--- src/rtl/blink_sched_pkg.sv ---
// Shared types and default sizing for the blink scheduler.
package blink_sched_pkg;

    typedef enum logic [1:0] {
        IDLE = 2'd0,
        ON   = 2'd1,
        OFF  = 2'd2
    } state_t;

    localparam int DEF_NUM_REQ = 4;
    localparam int DEF_CNT_W   = 16;
    localparam int DEF_LEN_W   = 4;

endpackage

--- src/rtl/blink_sched_rr_arbiter.sv ---
// Combinational round-robin arbiter: the search starts one past ptr and wraps.
module rr_arbiter #(
    parameter int NUM_REQ = 4,
    parameter int IDX_W   = 2
) (
    input  logic [NUM_REQ-1:0] req,
    input  logic [IDX_W-1:0]   ptr,
    output logic [NUM_REQ-1:0] gnt
);

    logic             found;
    logic [IDX_W-1:0] idx;

    always_comb begin
        gnt   = '0;
        found = 1'b0;
        idx   = '0;
        for (int i = 1; i <= NUM_REQ; i++) begin
            idx = IDX_W'((int'(ptr) + i) % NUM_REQ);
            if (!found && req[idx]) begin
                gnt[idx] = 1'b1;
                found    = 1'b1;
            end
        end
    end

endmodule

--- src/rtl/blink_sched.sv ---
// Shared blink-output scheduler: round-robin grants bursts of on/off blinks.
// Optional macro BLINK_SCHED_ABORT_EN: dropping the granted request aborts the burst.
//
//   state | meaning
//   IDLE  | no burst, waiting for any request
//   ON    | blink output high for one half period
//   OFF   | blink output low for one half period; zero-length bursts pass here once
module blink_sched
    import blink_sched_pkg::*;
#(
    parameter int NUM_REQ = DEF_NUM_REQ,
    parameter int CNT_W   = DEF_CNT_W,
    parameter int LEN_W   = DEF_LEN_W
) (
    input  logic                     clk_i,
    input  logic                     rst_i,
    input  logic [NUM_REQ-1:0]       req_i,
    input  logic [NUM_REQ*LEN_W-1:0] len_i,
    input  logic [CNT_W-1:0]         half_period_i,
    output logic [NUM_REQ-1:0]       gnt_o,
    output logic                     busy_o,
    output logic                     done_o,
    output logic                     blinky_o
);

    localparam int IDX_W = (NUM_REQ > 1) ? $clog2(NUM_REQ) : 1;

    state_t             state;
    logic [IDX_W-1:0]   last_grant;
    logic [CNT_W-1:0]   phase_cnt;
    logic [CNT_W-1:0]   hp_m1;
    logic [LEN_W-1:0]   blink_cnt;

    logic [NUM_REQ-1:0] arb_gnt;
    logic [IDX_W-1:0]   arb_idx;
    logic [LEN_W-1:0]   len_sel;
    logic [CNT_W-1:0]   hp_in_m1;

    rr_arbiter #(
        .NUM_REQ (NUM_REQ),
        .IDX_W   (IDX_W)
    ) u_arb (
        .req (req_i),
        .ptr (last_grant),
        .gnt (arb_gnt)
    );

    always_comb begin
        arb_idx = '0;
        for (int i = 0; i < NUM_REQ; i++) begin
            if (arb_gnt[i]) arb_idx = IDX_W'(i);
        end
    end

    assign len_sel = len_i[arb_idx*LEN_W +: LEN_W];
    // Phase counter counts down to zero, so load half_period-1; zero behaves as one.
    assign hp_in_m1 = (half_period_i == '0) ? '0 : half_period_i - CNT_W'(1);

    always_ff @(posedge clk_i or posedge rst_i) begin
        if (rst_i) begin
            state      <= IDLE;
            last_grant <= IDX_W'(NUM_REQ - 1);
            phase_cnt  <= '0;
            hp_m1      <= '0;
            blink_cnt  <= '0;
            gnt_o      <= '0;
            busy_o     <= 1'b0;
            done_o     <= 1'b0;
            blinky_o   <= 1'b0;
        end else begin
            done_o <= 1'b0;
`ifdef BLINK_SCHED_ABORT_EN
            if (state != IDLE && !req_i[last_grant]) begin
                state     <= IDLE;
                phase_cnt <= '0;
                blink_cnt <= '0;
                gnt_o     <= '0;
                busy_o    <= 1'b0;
                blinky_o  <= 1'b0;
            end else
`endif
            begin
                case (state)
                    IDLE: begin
                        if (|req_i) begin
                            gnt_o      <= arb_gnt;
                            busy_o     <= 1'b1;
                            last_grant <= arb_idx;
                            hp_m1      <= hp_in_m1;
                            // A zero-length burst spends a single cycle in OFF, then completes.
                            if (len_sel == '0) begin
                                state     <= OFF;
                                blinky_o  <= 1'b0;
                                phase_cnt <= '0;
                                blink_cnt <= '0;
                            end else begin
                                state     <= ON;
                                blinky_o  <= 1'b1;
                                phase_cnt <= hp_in_m1;
                                blink_cnt <= len_sel;
                            end
                        end
                    end
                    ON: begin
                        if (phase_cnt == '0) begin
                            state     <= OFF;
                            blinky_o  <= 1'b0;
                            phase_cnt <= hp_m1;
                            blink_cnt <= blink_cnt - LEN_W'(1);
                        end else begin
                            phase_cnt <= phase_cnt - CNT_W'(1);
                        end
                    end
                    OFF: begin
                        if (phase_cnt == '0) begin
                            if (blink_cnt != '0) begin
                                state     <= ON;
                                blinky_o  <= 1'b1;
                                phase_cnt <= hp_m1;
                            end else begin
                                state  <= IDLE;
                                done_o <= 1'b1;
                                gnt_o  <= '0;
                                busy_o <= 1'b0;
                            end
                        end else begin
                            phase_cnt <= phase_cnt - CNT_W'(1);
                        end
                    end
                    default: begin
                        state    <= IDLE;
                        gnt_o    <= '0;
                        busy_o   <= 1'b0;
                        blinky_o <= 1'b0;
                    end
                endcase
            end
        end
    end

endmodule

--- config.mk ---
export PLATFORM = asap7
export DESIGN_NAME = blink_sched
export DESIGN_NICKNAME = d
export VERILOG_FILES = /design/src/rtl/blink_sched_pkg.sv /design/src/rtl/blink_sched_rr_arbiter.sv /design/src/rtl/blink_sched.sv
export SDC_FILE = /design/constraint.sdc
export NUM_CORES = 1
export LEC_CHECK = 0
export BUFFER_PORTS_ARGS = -buffer_cell BUFx2_ASAP7_75t_R
export CORE_MARGIN = 1.5
export CORE_UTILIZATION = 55
export CORNER = BC
export CTS_BUF_LIST = BUFx4_ASAP7_75t_R
export DETAILED_ROUTE_END_ITERATION = 7
export GPL_ROUTABILITY_DRIVEN = 0
export PLACE_DENSITY = 0.83
export SETUP_SLACK_MARGIN = 30.0
export SYNTH_ARGS = -nofsm -noshare
export SYNTH_HDL_FRONTEND = slang
export SYNTH_HIERARCHICAL = 1
export SYNTH_MINIMUM_KEEP_SIZE = 0
export SYNTH_SLANG_ARGS = --single-unit
--- constraint.sdc ---
# times in ps, capacitances in fF
create_clock -name clk_i -period 610 [get_ports clk_i]
set_input_delay 0 -clock clk_i [delete_from_list [all_inputs] [get_ports clk_i]]
set_output_delay 0 -clock clk_i [all_outputs]
set_load 1 [all_outputs]
Word level (Yosys, flattened, before mapping)

Index checks and enable logic that the tools add are counted.

Register bits after elaboration: 47
Latch bits: 0
Memory bits (writable): 0
Memory bits (read-only): 0
Input port bits: 38
Output and inout bits: 7
Logic and storage cells: 121
Memories: 0

Add/subtract/negate cells: 7
Multipliers: 0
Divide/modulo/power cells: 0
Magnitude comparators: 8
Equal/unequal tests: 8
Shifts and indexed selects: 1
Multiplexer cells: 60
Bitwise logic cells: 4
Reductions and logical operators: 24

Operator list:

| cell                                                                                | number |
|---|---|
| 16-bit 2-to-1 mux                                                                   | 6 |
| 16-bit one-hot mux with 3 select lines                                              | 1 |
| 4-bit 2-to-1 mux                                                                    | 10 |
| 16-bit zero test                                                                    | 2 |
| 16-bit by 1-bit subtractor with 16-bit output, second input constant                | 2 |
| 1-bit 2-to-1 mux                                                                    | 24 |
| 16-bit by 5-bit indexed part select with 4-bit output                               | 1 |
| 2-bit by 3-bit < comparator with 1-bit output, second input constant                | 4 |
| 2-bit 2-to-1 mux                                                                    | 6 |
| 4-bit bitwise OR                                                                    | 3 |
| 4-bit one-hot mux with 3 select lines                                               | 1 |
| 2-bit inequality test, second input constant                                        | 5 |
| 3-bit AND reduction                                                                 | 3 |
| 1-bit binary-select mux with 2-bit select                                           | 4 |
| 1-bit demux with 2-bit select                                                       | 4 |
| 2-bit by 1-bit greater-or-equal comparator with 1-bit output, second input constant | 4 |
| 4-bit one-hot mux with 2 select lines                                               | 1 |
| 4-bit AND reduction                                                                 | 2 |
| 1-bit logical AND                                                                   | 7 |
| 1-bit one-hot mux with 3 select lines                                               | 2 |
| 2-bit one-hot mux with 3 select lines                                               | 1 |
| 2-bit by 1-bit adder with 2-bit output, second input constant                       | 2 |
| 2-bit adder, second input constant                                                  | 2 |
| 4-bit zero test                                                                     | 1 |
| other kinds (12)                                                                    | 14 |

Longest topological paths before layout

Gate-level depths: netlist of the first run.

Depth in word-level cells: 21
Gate-level depth with buffers: 13
Depth with buffers taken out: 10

Hierarchy

Netlist of the first run, hierarchy kept.

Modules (own cells, without submodules):

| module      | times used | cells an instance | area each (um^2) | sequential area each (um^2) |
|---|---|---|---|---|
| blink_sched | 1          | 351               | 47.750           | 17.817 |
| rr_arbiter  | 1          | 19                | 2.056            | 0.000 |

Worst setup path after synthesis of the first run

No wires, ideal clock.

Path kind: register to register
From: register last_grant[0]
To: register state[1]
Library setup time: 15.9 ps
Data arrival time: 275.7 ps
Required time: 594.1 ps
Slack: 318.5 ps
Stages on the path, launching flop included: 13
Path buffers: 3
Clock period less this slack: 291.5 ps
Path through: DFFASRHQNx1 -> INVx1 -> BUFx3 -> OA21x2 -> OA211x2 -> OR2x2 -> OA211x2 -> AO221x1 -> OR4x1 -> BUFx3 -> BUFx3 -> OA22x2 -> OAI22x1

Word-level cells in the longest chain between the ends: 21
Elaborated cells between the ends (all ways): 56
Classes of those cells: 4 x add/sub; 8 x order compare; 1 x shift; 29 x mux; 3 x bitwise; 11 x reduce/logical

RTL lines:

| item                                                                                   | RTL line                     | text |
|---|---|---|
| from (decl)                                                                            | blink_sched.sv:29            | `logic [IDX_W-1:0] last_grant;` |
| from (signal assigned)                                                                 | blink_sched.sv:62            | `last_grant <= IDX_W'(NUM_REQ - 1);` |
| from (signal assigned)                                                                 | blink_sched.sv:88            | `last_grant <= arb_idx;` |
| branches (longest 12 deep; another with 2-bit by 3-bit < comparator with 1-bit output) | --                           |  |
| 4-bit 2-to-1 mux *                                                                     | blink_sched_rr_arbiter.sv:20 | `if (!found && req[idx]) begin` |
| net arb_gnt[1]                                                                         | blink_sched.sv:34            | `logic [NUM_REQ-1:0] arb_gnt;` |
| 1-bit 2-to-1 mux *                                                                     | blink_sched.sv:51            | `if (arb_gnt[i]) arb_idx = IDX_W'(i);` |
| 2-bit 2-to-1 mux * (2 in series)                                                       | blink_sched.sv:51            |  |
| 16-bit by 5-bit indexed part select with 4-bit output *                                | blink_sched.sv:55            | `assign len_sel = len_i[arb_idx*LEN_W +: LEN_W];` |
| 4-bit zero test *                                                                      | blink_sched.sv:91            | `if (len_sel == '0) begin` |
| 2-bit 2-to-1 mux *                                                                     | blink_sched.sv:91            |  |
| 2-bit 2-to-1 mux *                                                                     | blink_sched.sv:85            | `if (\|req_i) begin` |
| 2-bit one-hot mux with 3 select lines *                                                | blink_sched.sv:83            | `case (state)` |
| to (signal assigned)                                                                   | blink_sched.sv:92            | `state <= OFF;` |
| to (signal assigned)                                                                   | blink_sched.sv:97            | `state <= ON;` |
| to (signal assigned)                                                                   | blink_sched.sv:106           | `state <= OFF;` |
| to (decl)                                                                              | blink_sched.sv:28            | `state_t state;` |

Mark *: on every way through the listed nets, which the timed path passes. The select of a mux whose other input is x is not followed.
A chain may end at the register's enable or synchronous reset.

Worst setup path in the final report of the first run

From: register last_grant[0]
To: register phase_cnt[3]

Elaborated cells between the ends (all ways): 56
Classes of those cells: 4 x add/sub; 8 x order compare; 1 x shift; 29 x mux; 3 x bitwise; 11 x reduce/logical

RTL lines:

| item                                                                                   | RTL line                     | text |
|---|---|---|
| branches (longest 12 deep; another with 2-bit by 3-bit < comparator with 1-bit output) | --                           |  |
| 4-bit 2-to-1 mux *                                                                     | blink_sched_rr_arbiter.sv:20 |  |
| net arb_gnt[3]                                                                         | blink_sched.sv:34            |  |
| 2-bit 2-to-1 mux *                                                                     | blink_sched.sv:51            |  |
| 16-bit by 5-bit indexed part select with 4-bit output *                                | blink_sched.sv:55            |  |
| 4-bit zero test *                                                                      | blink_sched.sv:91            |  |
| 16-bit 2-to-1 mux *                                                                    | blink_sched.sv:91            |  |
| 16-bit 2-to-1 mux *                                                                    | blink_sched.sv:85            |  |
| 16-bit one-hot mux with 3 select lines *                                               | blink_sched.sv:83            |  |
| to (signal assigned)                                                                   | blink_sched.sv:99            | `phase_cnt <= hp_in_m1;` |
| to (signal assigned)                                                                   | blink_sched.sv:108           | `phase_cnt <= hp_m1;` |
| to (signal assigned)                                                                   | blink_sched.sv:111           | `phase_cnt <= phase_cnt - CNT_W'(1);` |
| to (decl)                                                                              | blink_sched.sv:30            | `logic [CNT_W-1:0] phase_cnt;` |

Marks and branches as above.

==> run metrics, run 1 <==
Worst-Skew Late Latency=44 ps; fmax=3040 MHz; n_diodes=0; clock slew at reported path FFs=21 ps; Hold EP=hp_m1[11]; WP buf/inv=1; Seq. cell area=17.8 um^2; die footprint=157 um^2; first-pass GRT wire length=1640 um; detailed-route wire length=1010 um; Max stage delay on crit path=66 ps; pin count of the biggest net entering global routing=48; Power Dens Cells=2980 nW/um^2; Req. time, crit path=650 ps; initial DRC count=162; detailed placement HPWL=716 um; fill count=456; critical setup path kind=register to register; cts bufs inserted=5; post-synthesis sequential area ratio=35.8%; R2R Path Start=last_grant[0]; vias in the first global route=3543; drt pass-1 iters=4; row cnt=34; Worst setup EP type=register; clk_skew=3.53 ps; clk sinks=47; total congestion overflow=0; count of state elements after synthesis=47; vias per cell=7.18; Post-Syn Area=49.8 um^2; Antenna Nets Post-Route=0; Residual DRC=0; die height=12.5 um; Layout area overhead=17.5%; Core Region=87.2 um^2; footprint of the multi-input gates=28.6 um^2; cell family with most CP delay=compound AO/OA/AOI/OAI gates; TNS Setup=0 ps; worst-path fanout max=19; final setup violation count=0; Critical-path top delay cell=OR4x1; average wire per standard cell=1.83 um; Starting Density=57.1%; period utilisation layout=53.9%; most used flip-flop cell after synthesis=DFFASRHQNx1; share of post-route cells with drive strength above 1=35.5%; commonest non-fill, non-tap cells in the layout=BUFx2 (81), DFFASRHQNx1 (47), TIEHIx1 (47), AO21x1 (30), INVx1 (29); Peak VDD IR=1170 uV; most common cell after layout, fill and taps aside=BUFx2; Critical Path AT=369 ps; Post-Syn Area per Cell=0.135 um^2; Pleak=34.6 nW; Place WS=291 ps; reg2reg path depth=9; hold slack final=1.36 ps; final setup margin=281 ps; Final Max Tran Viols=0; Hold Fails Final Rpt=0; Root Driver=BUFx4; TritonCTS clock tree=done; CP startpoint kind=register; Post-CTS Setup Bufs=0; ys async rst share=100%; PortBufs=44; placed standard-cell area=55.1 um^2; status=finished, final reports clean; flop2flop setup slack=281 ps; Slew @ Worst Pin=217 ps; Warnings, synthesis=33; max cap viols=0; Netlist cell types=36; slew margin rel.=32.1%; DIE WIDTH=12.5 um; Syn Inst Count=370; nets@finish=521; GR Util All Layers=7.94%; fin area=58.5 um^2; I/O pin count=45; Hold WC Path Type=input port to register; hold_sp=half_period_i[10]; H-tree depth=2; DR vias=3961; post-cts sizing count=0; CTS Buffer Depth=2; worst r2r dst=phase_cnt[3]; Critical Path Source=last_grant[0]; RSZ-0062 raised after global routing=false; crit path time final=329 ps; critical path, cell by cell=INVx1 > OA21x2 > OA211x2 > NOR2x2 > OA211x2 > AO221x1 > OR4x1 > AO32x1 > OA21x2; Hold Path Depth=5
layout make-up:
type / count / area share [%]
Multi-Input combinational cell: 270 / 48.9
Tie cell: 47 / 3.51
Sequential cell: 47 / 30.5
Inverter: 30 / 2.34
Clock buffer: 5 / 0.872
Clock inverter: 3 / 0.299
Timing Repair Buffer: 82 / 10.2
Tap cell: 68 / 3.39
synthesized netlist by cell type (all sizes together), types with 2 or more instances:
| cell | number | area [um^2] |
|---|---|---|
| AND4 | 11 | 1.12 |
| OA21 | 27 | 2.76 |
| XOR2 | 3 | 0.481 |
| DFFASRHQN | 47 | 17.8 |
| XNOR2 | 11 | 1.76 |
| OAI22 | 3 | 0.437 |
| AO21 | 31 | 2.73 |
| INV | 30 | 1.37 |
| BUF | 22 | 1.97 |
| NAND2 | 27 | 2.36 |
| OA211 | 13 | 1.52 |
| AO32 | 12 | 1.40 |
| OR2 | 9 | 0.787 |
| AND2 | 12 | 1.11 |
| AOI21 | 15 | 1.75 |
| OR5 | 2 | 0.233 |
| OR3 | 9 | 0.787 |
| NAND3 | 4 | 0.642 |
| OAI21 | 16 | 1.87 |
| AO22 | 2 | 0.262 |
| OR4 | 5 | 0.510 |
| AO221 | 7 | 1.02 |
| NOR2 | 26 | 2.33 |
| AOI22 | 2 | 0.292 |
| AND3 | 19 | 1.66 |
layer usage:
metal | wire length (um) | share of wire (%) | GRT usage [%]
M7 | 0 | 0 | 0
M6 | 0 | 0 | 0
M5 | 46 | 4.5 | 2.53
M4 | 125 | 12 | 2.33
M3 | 476 | 47 | 15.4
M2 | 364 | 36 | 18.6
how the worst max path moves through the flow:
| stage | cells past startpoint | to |
|---|---|---|
| 4_1_cts | 9 | phase_cnt[7] |
| 6_report | 9 | phase_cnt[3] |
| 3_5_place_dp | 9 | phase_cnt[3] |
| 2_1_floorplan | 12 | state[1] |
| 5_1_grt | 9 | phase_cnt[3] |
| 3_3_place_gp | 9 | phase_cnt[1] |
registers in the layout, indices dropped and copies added (netlist names):
name        cells
blink_cnt       4
blinky_o        1
busy_o          1
done_o          1
gnt_o           4
hp_m1          16
last_grant      2
phase_cnt      16
state           2
worst min-delay path: stages:
cell     delay, ps
BUFx2           14
OAI21x1          9
BUFx2           12
AOI21x1          9
AO21x1          16
through the flow:
step,instances,utilization [%],power (mW)
2_1_floorplan,416,-,0.103
3_3_place_gp,507,63.2,0.112
3_5_place_dp,507,63.2,0.112
4_1_cts,552,67.1,0.174
5_1_grt,552,67.1,0.179
6_report,552,67.1,0.174
power by group:
group	internal [mW]	switching, mW
Combinational	0.0156	0.0177
Sequential	0.0818	0
Clock	0.0214	0.0379
Total	0.119	0.0556
logic make-up after synthesis:
group	after synthesis	share of synthesized area, %
AO/OA/AOI/OAI	131	29.2
AND/OR/NAND/NOR	125	23.8
buffers and inverters	52	6.70
flip-flops	47	35.8
XOR/XNOR	14	4.51
other	1	0.0878
timing repair:
| action | in CTS | in global routing |
|---|---|---|
| endpoints found under the hold margin | 66 | 0 |
| hold buffers | 37 | 0 |
| setup endpoints to repair | 0 | 0 |
(Power assumes the default switching activity.)
==> inputs of run 2 (changes only) <==
PLACE_DENSITY = 0.86   (was 0.83)
clock period = 270 ps   (was 610 ps; I/O delays follow)
==> run 2 against run 1 <==
The flow now finishes with violations (setup timing). Combinational power grew 140%. Register-to-register slack lost 290 ps. Via count grew 4.3%. Maximum frequency grew 18%. Sequential share of layout area shrank 1.3 points. Wire length grew 8.3%. Worst hold slack lost 0.41 ps. Worst setup slack lost 290 ps. Non-clock buffer count grew 26. Core utilization grew 3.0 points. Total power grew 130%. Count of clock-buffer cells in the layout is the same. Critical endpoint is now phase_cnt[7].
==> run metrics, run 2 (synthesis results as in run 1) <==
Max stage delay on crit path=48 ps (-18 ps); WP buf/inv=2 (+1); Worst-Skew Late Latency=44 ps (about the same); Slew @ Worst Pin=143 ps (-73.8 ps); DIE WIDTH=12.5 um (unchanged); max cap viols=0 (unchanged); most used cell, CP=OA211x2; clk sinks=47 (unchanged); clock slew at reported path FFs=22 ps (about the same); vias in the first global route=3730 (+5.3%); cts bufs inserted=5 (unchanged); final setup violation count=14 (+14); Hold WC Path Type=input port to async pin; die footprint=157 um^2 (unchanged); die height=12.5 um (unchanged); fin util=70.1% (+3.0 points); detailed-route wire length=1100 um (+8.3%); Hold Fails Final Rpt=0 (unchanged); Critical-path top delay cell=DFFASRHQNx1; average wire per standard cell=1.90 um (+3.4%); hold slack final=0.944 ps (-0.411 ps); RSZ-0062 raised after global routing=true; cell family with most CP delay=compound AO/OA/AOI/OAI gates; Pleak=38.4 nW (+11%); TNS Setup=-71.1 ps (-71.1 ps); CTS Buffer Depth=2 (unchanged); Core Region=87.2 um^2 (unchanged); CP startpoint kind=register; worst-path fanout max=16 (-3); fin area=61.1 um^2 (+4.5%); PortBufs=44 (unchanged); critical path, cell by cell=INVx2 > OA21x2 > OA211x2 > OR2x2 > OA211x2 > AO221x1 > OR4x1 > BUFx6f > AO32x1 > AO21x2; total congestion overflow=0 (unchanged); fmax=3570 MHz (+18%); flop2flop setup slack=-10 ps (-291 ps); Req. time, crit path=310 ps (-340 ps); commonest non-fill, non-tap cells in the layout=BUFx2 (80), DFFASRHQNx1 (47), TIEHIx1 (47), AO21x1 (30); placed standard-cell area=57.3 um^2 (+4.0%); n_diodes=0 (unchanged); row cnt=34 (unchanged); nets@finish=547 (+5.0%); most common cell after layout, fill and taps aside=BUFx2; Power Dens Cells=6590 nW/um^2 (+120%); I/O pin count=45 (unchanged); PnR Total Power=0.403 mW (+130%); Worst setup EP type=register; pin count of the biggest net entering global routing=34 (-29%); Final Max Tran Viols=0 (unchanged); Residual DRC=0 (unchanged); TritonCTS clock tree=done; Starting Density=57.1% (unchanged); failing checks=setup timing; Root Driver=BUFx4; biggest regs=hp_m1 (16), phase_cnt (16); first-pass GRT wire length=1750 um (+6.8%); critical setup path kind=register to register; crit path time final=280 ps (-49.0 ps); GR Util All Layers=8.56% (+0.62 points); detailed placement HPWL=793 um (+11%); Peak VDD IR=2580 uV (+120%); share of post-route cells with drive strength above 1=39.8% (+4.3 points); Antenna Nets Post-Route=0 (unchanged); status=finished, violations left; initial DRC count=169 (+4.3%); fill count=412 (-9.6%); Critical Path AT=320 ps (-49 ps); H-tree depth=2 (unchanged); slew margin rel.=55.2% (+23 points); DR vias=4130 (+4.3%); vias per cell=7.15 (-0.42%); period utilisation layout=104% (+50 points); final setup margin=-9.99 ps (-291 ps); clk_skew=3.38 ps (-0.145 ps); drt pass-1 iters=4 (unchanged); Layout area overhead=22.7%
## run 2: cell count changes in the layout (fill, tap and decap cells not counted)
cell,before,now
BUFx2,81,80
AND4x1,11,10
AND2x2,11,10
BUFx6f,0,3
BUFx3,1,25
INVx3,0,1
INVx2,3,6
AND2x4,1,2
INVx1,29,25
AND4x2,0,1
## run 2: worst paths after layout
kind                          startpoint           end  cells past startpoint
setup / recovery           last_grant[0]  phase_cnt[7]                     10
hold / removal                     rst_i        busy_o                      3
setup reg to reg           last_grant[0]  phase_cnt[7]                     10
hold reg to reg                 hp_m1[0]      hp_m1[0]                      1
max in group asynchronous          rst_i     hp_m1[13]                      4
min in group clk_i             len_i[13]  blink_cnt[1]                      4
## run 2: cell type report
class	instances	area, um^2	area share, %
Multi-Input combinational cell	270	28.7	46.9
Sequential cell	47	17.8	29.2
Timing Repair Buffer	108	8.46	13.8
Tie cell	47	2.06	3.36
Tap cell	68	1.98	3.24
Inverter	30	1.43	2.34
Clock buffer	5	0.510	0.835
Clock inverter	3	0.190	0.310
## run 2: metal layers
metal	up-vias	track usage, %	wire (um)
M7	-	0	0
M6	0	0	0
M2	2201	19.1	360
M5	0	2.77	53
M4	40	2.75	151
M1	1556	-	-
M3	333	17.2	530
## run 2: worst reg2reg max path: cells and delay by family, from the launching register on
family / cells / stage delay [ps]
AO/OA/AOI/OAI: 6 / 142
buffers and inverters: 2 / 35
flip-flops: 1 / 48
AND/OR/NAND/NOR: 2 / 50
## run 2: power breakdown
part / switching (mW) / internal (mW)
combinational: 0.0414 / 0.0393
sequential: 0 / 0.185
clock: 0.0882 / 0.0491
## run 2: stage by stage
stage                     instances  worst slack, ps
after floorplan                 416            -15.2
after global routing            578            -17.2
final                           578            -9.99
after global placement          531            -6.46
after detailed placement        531            -10.6
after CTS                       576            -6.89
## run 2: repair_timing
action / in CTS / in global routing
pin swaps: 2 / 7
endpoints found under the hold margin: 37 / 0
resized for setup: 3 / 4
setup buffers: 1 / 2
setup endpoints to repair: 21 / 22
hold buffers: 36 / 0
==> inputs of run 3 (changes only) <==
PLACE_DENSITY = 0.83   (was 0.86)
TNS_END_PERCENT = 20   (was not set)
clock period = 352 ps   (was 270 ps; I/O delays follow)
==> run 3 against run 2 <==
The flow now finishes without violations. Clock skew up 0.47 ps. Clock power down 20%. Count of clock-buffer cells in the layout up 1. Largest cell class unchanged. Highest routed layer unchanged.
==> run metrics, run 3 (synthesis results as in run 1) <==
status=finished, final reports clean; die footprint=157 um^2 (unchanged); DR vias=3996 (-3.2%); most common cell after layout, fill and taps aside=BUFx2; TritonCTS clock tree=done; I/O pin count=45 (unchanged); fmax=3230 MHz (-9.5%); vias in the first global route=3612 (-3.2%); H-tree depth=2 (unchanged); Seq. cell area=17.8 um^2 (unchanged); RSZ-0062 raised after global routing=false; M4 Routed Length=140 um (-7.3%); average wire per standard cell=1.81 um (-4.4%); hold slack final=1.00 ps (+0.0603 ps); PortBufs=44 (unchanged); M2 WL=346 um (-3.9%); Starting Density=57.1% (unchanged); Residual DRC=0 (unchanged); Power Dens Cells=5230 nW/um^2 (-21%); final setup violation count=0 (-14); total congestion overflow=0 (unchanged); biggest regs=hp_m1 (16), phase_cnt (16); clock slew at reported path FFs=22 ps (about the same); Worst setup EP type=register; clk_skew=3.85 ps (+0.469 ps); Req. time, crit path=391 ps (+82 ps); TNS Setup=0 ps (+71.1 ps); detailed placement HPWL=745 um (-6.0%); DIE WIDTH=12.5 um (unchanged); Final Max Tran Viols=0 (unchanged); post-cts sizing count=0 (-3); Peak VDD IR=2520 uV (-2.1%); cell total after placement=513 (-3.4%); n_diodes=0 (unchanged); share of post-route cells with drive strength above 1=36.2% (-3.6 points); Antenna Nets Post-Route=0 (unchanged); CP startpoint kind=register; fin util=67.7% (-2.3 points); critical setup path kind=register to register; fill count=455 (+10%); die height=12.5 um (unchanged); Worst-Skew Late Latency=44 ps (about the same); Hold Fails Final Rpt=0 (unchanged); period utilisation layout=87.9% (-16 points); nets@finish=526 (-3.8%); footprint of the multi-input gates=28.6 um^2 (-0.25%); Slew @ Worst Pin=199 ps (+55.5 ps); detailed-route wire length=1010 um (-7.8%); initial DRC count=201 (+19%); drt pass-1 iters=4 (unchanged); flop2flop setup slack=43 ps (+53 ps); Pleak=35.4 nW (-7.7%); vias per cell=7.17 (+0.40%); Hold WC Path Type=input port to register; Core Region=87.2 um^2 (unchanged); non-filler cells, final=557 (-3.6%); cts bufs inserted=5 (unchanged); Root Driver=BUFx4; slew margin rel.=37.9% (-17 points); GR Util All Layers=8.02% (-0.54 points); Layout area overhead=18.6%; commonest non-fill, non-tap cells in the layout=BUFx2 (80), DFFASRHQNx1 (47), TIEHIx1 (47), AO21x1 (30), INVx1 (29); pin count of the biggest net entering global routing=31 (-8.8%); crit path time final=309 ps (+29.3 ps); clk sinks=47 (unchanged); max cap viols=0 (unchanged); CTS Buffer Depth=2 (unchanged); row cnt=34 (unchanged); first-pass GRT wire length=1660 um (-5.5%); Critical Path AT=349 ps (+29 ps); worst-path fanout max=19 (+3); M3 wire len=477 um (-10%)
[run 3: cell types whose count changed in the layout (fill, tap and decap cells not counted), sizes merged]
cell | before | now
BUF | 113 | 93
INV | 33 | 32
[run 3: final timing paths]
path	start	endpoint	cells past startpoint
worst max register to register	last_grant[0]	phase_cnt[4]	10
min in group asynchronous	rst_i	blink_cnt[2]	2
max in group asynchronous	rst_i	phase_cnt[14]	3
worst max-delay path	last_grant[0]	phase_cnt[4]	10
worst min-delay path	half_period_i[14]	hp_m1[14]	4
worst min register to register	hp_m1[0]	hp_m1[0]	1
[run 3: layout make-up]
class                   instances  share of cell area, %
clock buffers                   6                   1.04
tie cells                      47                   3.48
repair buffers                 87                   11.0
inverters                      30                   2.32
clock inverters                 2                  0.247
flip-flops and latches         47                   30.2
well taps                      68                   3.36
multi-input cells             270                   48.4
[run 3: stage by stage]
step / worst slack (ps) / instance area (um^2) / total power [mW]
after global routing: 36.4 / 59.1 / 0.319
after detailed placement: 53.3 / 55.7 / 0.195
after global placement: 59.5 / 55.7 / 0.194
after CTS: 49.6 / 59.1 / 0.309
after floorplan: 60.5 / 51.8 / 0.179
final: 42.7 / 59.1 / 0.309
[run 3: power breakdown]
group,total (mW),internal (mW),switching (mW)
Combinational,0.0580,0.0273,0.0307
Sequential,0.142,0.142,0
Clock,0.109,0.0437,0.0658
Total,0.309,0.213,0.0964
[run 3: metal layers]
layer  vias up  GRT usage (%)  share of wire, %
M1        1514              -                 -
M2        2150           18.9                34
M3         300           15.3                47
M4          32           2.64                14
M5           0           2.45               4.6
M6           0              0                 0
M7           -              0                 0
[run 3: critical path: stages, from the launching register on]
cell	delay (ps)
DFFASRHQNx1	48
INVx1	31
OA21x2	25
OA211x2	28
NOR2x2	13
OA211x2	27
AO221x1	28
OR4x1	27
BUFx3	22
AO32x1	29
OA21x2	17
[run 3: repair_timing]
action / in CTS / in global routing
hold endpoints to repair: 21 / 0
setup endpoints to repair: 0 / 0
hold buffers: 36 / 0
setup buffers: 0 / 0
